===== config.mk =====
export PLATFORM = asap7
export DESIGN_NAME = linked_list_fifo_drain
export DESIGN_NICKNAME = d
export VERILOG_FILES = /design/src/rtl/linked_list_fifo_drain.sv
export SDC_FILE = /design/constraint.sdc
export NUM_CORES = 1
export LEC_CHECK = 0
export BUFFER_PORTS_ARGS = -buffer_cell BUFx2_ASAP7_75t_R
export CAP_MARGIN = 20
export CELL_PAD_IN_SITES_DETAIL_PLACEMENT = 0
export CELL_PAD_IN_SITES_GLOBAL_PLACEMENT = 1
export CORE_AREA = 1 1 12 12.2
export CORNER = TC
export DETAILED_ROUTE_END_ITERATION = 6
export DIE_AREA = 0 0 13 13.2
export GPL_ROUTABILITY_DRIVEN = 0
export PLACE_DENSITY_LB_ADDON = 0.1
export REMOVE_ABC_BUFFERS = 1
export SYNTH_ARGS = -nofsm -noshare
export SYNTH_HDL_FRONTEND = slang
export SYNTH_SLANG_ARGS = --single-unit

===== constraint.sdc =====
# times in ps, capacitances in fF
create_clock -name clk -period 1520 [get_ports clk]
set_input_delay 304 -clock clk [delete_from_list [all_inputs] [get_ports clk]]
set_output_delay 304 -clock clk [all_outputs]
set_load 1 [all_outputs]

===== src/rtl/linked_list_fifo_drain.sv =====
// Round-robin drain for the shared-RAM multi-queue FIFO: pops eligible queues under a credit
// limit, absorbs the one-cycle read latency and streams {data, queue tag} on valid/ready.
module linked_list_fifo_drain #(
    parameter int unsigned WIDTH      = 8,
    parameter int unsigned DEPTH      = 32,
    parameter int unsigned FIFOS      = 8,
    parameter int unsigned LOG2_FIFOS = $clog2(FIFOS),
    parameter int unsigned LOG2_DEPTH = $clog2(DEPTH),
    parameter int unsigned OUT_DEPTH  = 4,
    parameter int unsigned LOG2_OUT   = $clog2(OUT_DEPTH + 1)
) (
    input  logic                         clk,
    input  logic                         rst,
    input  logic [LOG2_DEPTH*FIFOS-1:0]  count,
    input  logic [WIDTH-1:0]             fifo_q,
    input  logic [FIFOS-1:0]             enable,
    output logic                         pop,
    output logic [LOG2_FIFOS-1:0]        pop_fifo,
    output logic                         out_valid,
    input  logic                         out_ready,
    output logic [WIDTH-1:0]             out_data,
    output logic [LOG2_FIFOS-1:0]        out_fifo,
    output logic                         busy
);

    localparam int unsigned IDX_W = (OUT_DEPTH > 1) ? $clog2(OUT_DEPTH) : 1;
    localparam int unsigned CW    = LOG2_OUT + 1;

    logic [LOG2_FIFOS-1:0] ptr_q;
    logic                  inflight_q;
    logic [LOG2_FIFOS-1:0] tag_q;
    logic [LOG2_OUT-1:0]   occ_q;
    logic [IDX_W-1:0]      head_q;
    logic [IDX_W-1:0]      tail_q;
    logic [WIDTH-1:0]      data_mem [OUT_DEPTH];
    logic [LOG2_FIFOS-1:0] tag_mem  [OUT_DEPTH];

    logic [FIFOS-1:0]      eligible;
    logic                  any_eligible;
    logic [LOG2_FIFOS-1:0] grant;
    logic [CW-1:0]         level;
    logic                  credit_ok;
    logic                  buf_wr;
    logic                  buf_rd;
    int unsigned           idx;

    always_comb begin
        eligible = '0;
        for (int unsigned g = 0; g < FIFOS; g++) begin
            eligible[g] = enable[g] && (count[g*LOG2_DEPTH +: LOG2_DEPTH] != '0);
        end
        any_eligible = |eligible;
    end

    // Scan starts just past the last grant so every eligible queue is served in turn.
    always_comb begin
        grant = '0;
        idx   = 0;
        for (int unsigned i = FIFOS; i >= 1; i--) begin
            idx = (32'(ptr_q) + i) % FIFOS;
            if (eligible[idx]) begin
                grant = LOG2_FIFOS'(idx);
            end
        end
    end

    // Credit counts the in-flight word so the buffer can never overflow.
    always_comb begin
        level     = CW'(occ_q) + CW'(inflight_q);
        credit_ok = level < CW'(OUT_DEPTH);
        pop       = !rst && credit_ok && any_eligible;
        pop_fifo  = grant;
    end

    assign out_valid = (occ_q != '0);
    assign out_data  = data_mem[head_q];
    assign out_fifo  = tag_mem[head_q];
    assign busy      = out_valid | inflight_q;
    assign buf_wr    = inflight_q;
    assign buf_rd    = out_valid & out_ready;

    always_ff @(posedge clk or posedge rst) begin
        if (rst) begin
            ptr_q      <= LOG2_FIFOS'(FIFOS - 1);
            inflight_q <= 1'b0;
            tag_q      <= '0;
        end else begin
            inflight_q <= pop;
            if (pop) begin
                ptr_q <= grant;
                tag_q <= grant;
            end
        end
    end

    always_ff @(posedge clk or posedge rst) begin
        if (rst) begin
            occ_q  <= '0;
            head_q <= '0;
            tail_q <= '0;
            for (int unsigned e = 0; e < OUT_DEPTH; e++) begin
                data_mem[e] <= '0;
                tag_mem[e]  <= '0;
            end
        end else begin
            if (buf_wr) begin
                data_mem[tail_q] <= fifo_q;
                tag_mem[tail_q]  <= tag_q;
                tail_q <= (tail_q == IDX_W'(OUT_DEPTH - 1)) ? '0 : tail_q + 1'b1;
            end
            if (buf_rd) begin
                head_q <= (head_q == IDX_W'(OUT_DEPTH - 1)) ? '0 : head_q + 1'b1;
            end
            unique case ({buf_wr, buf_rd})
                2'b10:   occ_q <= occ_q + 1'b1;
                2'b01:   occ_q <= occ_q - 1'b1;
                default: occ_q <= occ_q;
            endcase
        end
    end

endmodule


=== Word-level counts from Yosys, hierarchy flattened ===
Cells that the tools add are included.

* Reductions and logical operators: 23
* Bitwise gates (word level): 4
* Add/subtract/negate cells: 13
* Muxes and demuxes: 39
* $lt $le $gt $ge: 12
* Equality and inequality tests: 4

{| class="wikitable"
|+ Operators by type and width
! kind !! number
|-
| $reduce_bool 5->1 || 8
|-
| $mux 3 || 11
|-
| $bwmux 32 || 1
|-
| $lt 3x4->1 const B || 8
|-
| $bmux 1 s3 || 8
|-
| $mux 8 || 3
|-
| $bmux 8 s2 || 1
|-
| $demux 8 s2 || 1
|-
| $add 3x3->3 const B || 4
|-
| $bwmux 12 || 1
|-
| $logic_and 1x1->1 || 11
|-
| $add 3x1->3 const B || 3
|-
| $mux 1 || 8
|-
| $reduce_or 8->1 || 1
|-
| $add 3x2->3 const B || 2
|-
| $bmux 3 s2 || 1
|-
| $demux 3 s2 || 1
|-
| $eq 2x2->1 const B || 3
|-
| $ge 3x3->1 const B || 2
|-
| $not 2->3 || 2
|-
| $pmux 3 s2 || 1
|-
| $add 2x1->2 const B || 2
|-
| $add 3x1->4 || 1
|-
| $lt 4x3->1 const B || 1
|-
| other kinds (9) || 10
|}

* Bits in registers: 58
* Bits of input ports: 59
* Logic and storage cells: 109

=== Longest topological paths before layout ===
Gate-level depths: netlist (run 1).

* Word-level depth: 12
* Gate-level depth with buffers: 10
* Gate-level depth less buffers: 7

=== Worst setup path after synthesis (run 1) ===
OpenSTA, ideal clock, no wires.

* Path kind: input to output
* From: input port rst
* To: output port pop
* Buffers on the path: 0
* Data required time: 1216.0 ps
* Data arrival time: 604.8 ps
* Stages on the path: 4
* Setup slack: 611.2 ps
* Cells stage by stage: INVx1 -> AND3x1 -> NAND2x1 -> INVx2

* Longest elaborated chain between the ends: 3

{| class="wikitable"
|+ Ends and longest elaborated chain
! element !! line !! text
|-
| start, declared || 13 || <nowiki>input logic rst,</nowiki>
|-
| $logic_not 1->1 (no source line) || n/a ||
|-
| $logic_and 1x1->1 (2 in series) || 71 || <nowiki>pop = !rst && credit_ok && any_eligible;</nowiki>
|-
| end, declared || 17 || <nowiki>output logic pop,</nowiki>
|}

Every way passes these cells.

=== Worst setup path after layout (run 1) ===
* From: input port count[4]
* To: output port pop_fifo[0]

* Longest elaborated chain between the ends: 12

{| class="wikitable"
|+ Ends and longest elaborated chain
! element !! line !! text
|-
| start, declared || 14 || <nowiki>input logic [LOG2_DEPTH*FIFOS-1:0] count,</nowiki>
|-
| $reduce_bool 5->1 (*) || 50 || <nowiki>eligible[g] = enable[g] && (count[g*LOG2_DEPTH +: LOG2_DEPTH] != '0);</nowiki>
|-
| $logic_and 1x1->1 (*) || 50 ||
|-
| $bmux 1 s3 || 61 || <nowiki>if (eligible[idx]) begin</nowiki>
|-
| $mux 1 (implied by the code) || 61 ||
|-
| $mux 3 (7 in series) || 61 ||
|-
| $mux 3 (*) || 61 ||
|-
| end, declared || 18 || <nowiki>output logic [LOG2_FIFOS-1:0] pop_fifo,</nowiki>
|}

Mark *: on every way between the ends. The rest lies on a longest branch, timed or not. The select of a mux whose other input is x is not followed.

==> results of run 1 <==
[cells by family after synthesis]
| kind of cell | Yosys count |
|---|---|
| AOI/OAI and AO/OA | 153 |
| xor gates and xnor gates | 8 |
| other | 1 |
| and+or+nand+nor | 142 |
| buffers and inverters | 64 |
| DFF | 58 |
[flip-flops by register name, summed over array words and instances (netlist names)]
| name | cells |
|---|---|
| tag_mem | 12 |
| occ_q | 3 |
| tail_q | 2 |
| tag_q | 3 |
| head_q | 2 |
| buf_wr | 1 |
| ptr_q | 3 |
| data_mem | 32 |
[layout make-up]
class	instances	area share, %
Inverter	34	2.31
Multi-Input combinational cell	303	46.5
Tap cell	82	3.57
Timing Repair Buffer	77	8.43
Tie cell	58	3.79
Clock buffer	13	2.20
Sequential cell	58	32.8
Clock inverter	3	0.370
[tightest hold or removal path, delay by kind of cell (launching register included)]
kind            cells  cell delay [ps]
compound gates      1               16
flops               1               60
simple gates        1               10
[worst min-delay path by stage]
stage	from	endpoint	slack [ps]	cells after the start
6_report	data_mem[4]	data_mem[4]	70	2
5_1_grt	data_mem[7]	data_mem[7]	72	2
4_1_cts	data_mem[4]	data_mem[4]	70	2
3_5_place_dp	data_mem[4]	data_mem[4]	70	2
3_3_place_gp	data_mem[0]	data_mem[0]	70	2
2_1_floorplan	data_mem[0]	data_mem[0]	69	2
[Yosys cell counts (4+ instances only)]
cell type,count
OR5x1,8
DFFASRHQNx1,58
OA21x2,50
AO22x1,11
INVx1,32
XNOR2x2,5
OR3x1,13
AND3x1,7
NOR2x1,17
AO21x1,32
BUFx2,24
AO32x1,17
AOI21x1,4
NAND2x1,64
OA211x2,19
OR2x2,6
AOI22x1,7
AND2x2,23
[report_power, final]
| group | switching, W | leakage (nW) | internal (W) |
|---|---|---|---|
| Clock | 0.0000168 | 2.11 | 0.0000182 |
| Combinational | 0.000106 | 29.8 | 0.000124 |
| Sequential | 0.0000264 | 10.8 | 0.0000810 |
| Total | 0.000149 | 42.7 | 0.000223 |
[stage by stage]
| step | hold WS (ps) | power [W] |
|---|---|---|
| 2_1_floorplan | 69.0 | 0.000299 |
| 3_3_place_gp | 70.5 | 0.000338 |
| 3_5_place_dp | 70.3 | 0.000338 |
| 4_1_cts | 70.4 | 0.000374 |
| 5_1_grt | 72.3 | 0.000389 |
| 6_report | 70.2 | 0.000372 |
[per-layer routing]
layer	GRT usage [%]	up-vias	routed length (microns)
M6	0	0	0
M3	16.2	264	551
M4	2.36	82	94
M2	19.2	2350	438
M5	4.36	0	79
M1	-	1676	-
M7	0	-	0
==> run_results.csv, run 1 <==
group,metric,value,unit
timing,rsz0062_at_grt,"no",
timing,max_freq,1070,MHz
timing,final.setup.tns,0,ps
grt,grt_max_degree,58,
worst_setup_path,cp_num_buf_inv,2,
synthesis,yosysTopAreaCell,"DFFASRHQNx1",
finish,fin_util,55.2,%
synthesis,synth_comb_area_leader,"compound AO/OA/AOI/OAI gates",
worst_setup_path,critical_path.cell_chain,"BUFx2, OR5x1, AO32x1, AO32x1, OR2x2, OA211x2, OR4x1, OR2x2, BUFx2",
synthesis,synth-seq-cells,58,
worst_setup_path,critPathCapture,"pop_fifo[0]",
finish,layout_commonest_cell,"BUFx2",
placement,post-place-ws,590,ps
clock_network,htreeDepth,3,
clock_network,tritoncts,"done",
clock_network,cts_root_buf,"BUFx4",
synthesis,synth_compound_area_share,29.8,%
die,io_pins,76,
placement,dp_hpwl,833,microns
finish,fillers,734,
route,vias,4372,
clock_network,post-cts-setup-buffers,0,
die,die_y,13.2,microns
route,drt_iter0_markers,76,
synthesis,syn_area,57.3,sq um
synthesis,syn_area_per_cell,0.135,sq um
worst_setup_path,crit_cells,9,
grt,grt_overflow,0,
synthesis,yosys.area_share.xor_xnor,2.24,%
timing,fin_ws,587,ps
synthesis,synth-seq-area-share,38.4,%
synthesis,synth_warnings,1,
synthesis,synth_top_area_share,38.4,%
finish,antennaDiodeCount,0,
worst_setup_path,rr_worst_depth,7,
placement,placed_area,65.2,sq um
clock_network,cts_resized,0,
clock_network,cts_sinks,58,
finish,finalNonFillerCells,628,
finish,layout.nets,600,
finish,layout_common_cells,"BUFx2 (77), NAND2x1 (64), DFFASRHQNx1 (58), TIEHIx1 (58), OA21x2 (50)",
clock_network,clkTransAtPathRegs,20,ps
grt,track_usage,8.52,%
timing,worstMarginPinSlew,212,ps
grt,grt_pass1_vias,4149,
synthesis,synth.distinct_cells,36,
die,die_x,13,microns
timing,fin_worst_skew,3.80,ps
worst_setup_path,path_class,"input pin to output pin",
route,antenna_left,0,
worst_setup_path,critPathTopFamily,"simple AND/OR/NAND/NOR gates",
clock_network,hold_buffers,0,
finish,drive_above_1_share,38.1,%
placement,io_buffer_count,75,
route,drt-vias-per-instance,6.96,
worst_setup_path,worstReg2RegStart,"ptr_q[0]",
finish,area_delta_synth_final,16.8,%
route,drc_errors,0,
synthesis,yosys_most_used_dff,"DFFASRHQNx1",
timing,report.final.hold_viol_count,0,
timing,maxSlewViolCount,0,
timing,setup_violations,0,
timing,period_share,61.4,%
timing,max-slew-margin-rel,33.8,%
synthesis,ys_top_cells_by_area,"DFFASRHQNx1 (38%), NAND2x1 (9.8%), OA21x2 (8.9%)",
synthesis,yosys.area_share.simple,22.3,%
worst_setup_path,cp-end-kind,"output pin",
worst_setup_path,r2r-end,"tag_q[0]",
die,core-area,121,sq um
synthesis,async_reset_ff_share,100,%
power_and_ir_drop,powerDensity,5560,mW/mm^2
worst_setup_path,critical_path.startpoint_type,"input pin",
timing,min_period,933,ps
die,die-area,172,sq um
worst_setup_path,r2r_slack,1091,ps
clock_network,cts_made_buffers,9,
finish,seq_area,22.0,sq um
finish,multi_input_area,31.1,sq um
worst_setup_path,crit_required,1216,ps
hold_path,hold_class,"flip-flop to flip-flop",
clock_network,insertion_delay,61,ps
synthesis,synthCells,426,
worst_setup_path,arrival,629,ps
route,wl,1.16,mm
power_and_ir_drop,vdd_drop_max,0.00241,V
worst_setup_path,max_stage_delay,54,ps
route,firstDrtPassIters,4,
run,drv_cap,0,
grt,grt_pass1_wl,1.90,mm
status,status,"finished clean",
die,rows,41,
synthesis,synth_fa_ha_area_share,0,%
finish,stdcell_area,66.9,sq um
clock_network,max-clock-path-buffers,2,
route,drt-wirelength-per-cell,1.85,microns
worst_setup_path,worstSetupStartpoint,"count[4]",
die,initial_core_util,47.2,%
worst_setup_path,cp_slowest_cell,"AO32x1",
worst_setup_path,crit_path_max_fanout,6,
placement,place_inst,612,
power_and_ir_drop,p_leak,42.7,nW
Note: power is estimated with default switching activity, not from simulation.
==> run 2, diff against run 1 <==
--- a/config.mk
+++ b/config.mk
@@ -9,10 +9,10 @@
 export CAP_MARGIN = 20
 export CELL_PAD_IN_SITES_DETAIL_PLACEMENT = 0
 export CELL_PAD_IN_SITES_GLOBAL_PLACEMENT = 1
-export CORE_AREA = 1 1 12 12.2
+export CORE_AREA = 1 1 13 13.2
 export CORNER = TC
 export DETAILED_ROUTE_END_ITERATION = 6
-export DIE_AREA = 0 0 13 13.2
+export DIE_AREA = 0 0 14 14.2
 export GPL_ROUTABILITY_DRIVEN = 0
 export PLACE_DENSITY_LB_ADDON = 0.1
 export REMOVE_ABC_BUFFERS = 1
==> constraint.sdc (replaced) <==
# times in ps, capacitances in fF
create_clock -name clk -period 855 [get_ports clk]
set_input_delay 171 -clock clk [delete_from_list [all_inputs] [get_ports clk]]
set_output_delay 171 -clock clk [all_outputs]
set_load 1 [all_outputs]
==> run_results.csv, run 2 (same netlist as run 1, synthesis figures left out) <==
group,metric,value,unit
status,status,"finished clean",
clock_network,cts_root_buf,"BUFx4",
finish,fillers,758,
finish,layout.nets,600,
clock_network,cts_made_buffers,9,
timing,hold_slack,70.3,ps
grt,track_usage,7.72,%
die,core-area,142,sq um
die,rows,44,
timing,setup_violations,0,
finish,seq_area,22.0,sq um
worst_setup_path,path_class,"flip-flop to output pin",
route,m4_length,123,microns
finish,top_register,"data_mem",
power_and_ir_drop,vdd_drop_max,0.00175,V
die,initial_core_util,40.4,%
finish,area_delta_synth_final,16.5,%
finish,top_regs,"data_mem x32, tag_mem x12",
route,wl_m3,598,microns
clock_network,tritoncts,"done",
grt,grt_pass1_wl,1.95,mm
finish,multi_input_area,31.1,sq um
worst_setup_path,crit_required,684,ps
route,wl,1.21,mm
run,drv_cap,0,
finish,fin_util,47.1,%
timing,period_share,79.1,%
power_and_ir_drop,total_power,0.000657,W
clock_network,cts_sinks,58,
route,firstDrtPassIters,4,
route,vias,4345,
worst_setup_path,arrival,506,ps
clock_network,cts_resized,0,
route,drt-vias-per-instance,6.89,
clock_network,max-clock-path-buffers,2,
timing,max_freq,1480,MHz
timing,final.setup.tns,0,ps
die,io_pins,76,
die,die_x,14,microns
power_and_ir_drop,p_leak,42.3,nW
clock_network,htreeDepth,3,
grt,grt_max_degree,59,
finish,antennaDiodeCount,0,
die,die_y,14.2,microns
route,wl_m2,459,microns
finish,largest_reg_flops,32,
placement,dp_hpwl,852,microns
die,die-area,199,sq um
timing,min_period,677,ps
worst_setup_path,cp-end-kind,"output pin",
grt,grt_pass1_vias,4095,
grt,grt_overflow,0,
finish,layout_commonest_cell,"BUFx2",
timing,rsz0062_at_grt,"no",
timing,worstMarginPinSlew,213,ps
timing,max-slew-margin-rel,33.5,%
finish,stdcell_area,66.8,sq um
timing,maxSlewViolCount,0,
hold_path,hold_class,"flip-flop to flip-flop",
clock_network,clkTransAtPathRegs,19,ps
placement,placed_area,65.4,sq um
timing,fin_worst_skew,4.28,ps
route,drt_iter0_markers,117,
worst_setup_path,crit_path_max_fanout,19,
route,antenna_left,0,
route,drt-wirelength-per-cell,1.92,microns
worst_setup_path,critical_path.startpoint_type,"flip-flop",
timing,report.final.hold_viol_count,0,
finish,drive_above_1_share,37.8,%
clock_network,post-cts-setup-buffers,0,
power_and_ir_drop,powerDensity,9830,mW/mm^2
clock_network,insertion_delay,61,ps
placement,io_buffer_count,75,
route,drc_errors,0,
finish,layout_common_cells,"BUFx2 (77), NAND2x1 (64), DFFASRHQNx1 (58), TIEHIx1 (58), OA21x2 (50)",
clock_network,hold_buffers,0,
## run 2: cell count changes in the layout (fill, tap and decap cells not counted)
cell	before	now
BUFx10	2	0
BUFx8	0	2
INVx3	2	1
INVx4	2	0
## run 2: worst max-delay path, cell delays in order (launching register included)
cell and delay (ps):
DFFASRHQNx1 117, INVx1 77, AND2x2 50, AO32x1 42
OR2x2 29, OA211x2 31, OR4x1 44, OR2x2 28
BUFx2 20
## run 2: final timing paths
check | slack [ps] | startpoint | endpoint | cells past startpoint
setup / recovery | 178 | ptr_q[0] | pop_fifo[0] | 8
hold / removal | 70 | data_mem[1] | data_mem[1] | 2
setup reg to reg | 424 | ptr_q[1] | tag_q[1] | 7
hold reg to reg | 70 | data_mem[1] | data_mem[1] | 2
max in group asynchronous | 600 | rst | ptr_q[2] | 3
min in group asynchronous | 160 | rst | occ_q[1] | 3
## run 2: where the power goes
part	leakage, nW	switching [W]	internal [W]
Clock	1.69	0.0000263	0.0000289
Combinational	29.8	0.000187	0.000220
Sequential	10.8	0.0000509	0.000144
## run 2: layer usage
| layer | part of all wire, % | global-route usage, % | up-vias |
|---|---|---|---|
| M1 | - | - | 1673 |
| M2 | 38 | 15.8 | 2397 |
| M3 | 49 | 15.9 | 243 |
| M4 | 10 | 3.53 | 32 |
| M5 | 2.5 | 2.48 | 0 |
| M6 | 0 | 0 | 0 |
| M7 | 0 | 0 | - |
## run 2: final cells by class
class / instances / area share (%)
multi-input combinational: 303 / 46.6
tap: 88 / 3.84
inverter: 34 / 2.31
clock buffer: 13 / 2.12
timing repair buffer: 77 / 8.45
tie: 58 / 3.80
sequential: 58 / 32.9
## run 2: metrics by stage
step	cells	setup WS, ps
floorplan	453	212
global placement	618	191
detailed placement	618	190
CTS	631	182
global route	631	158
finish	631	178
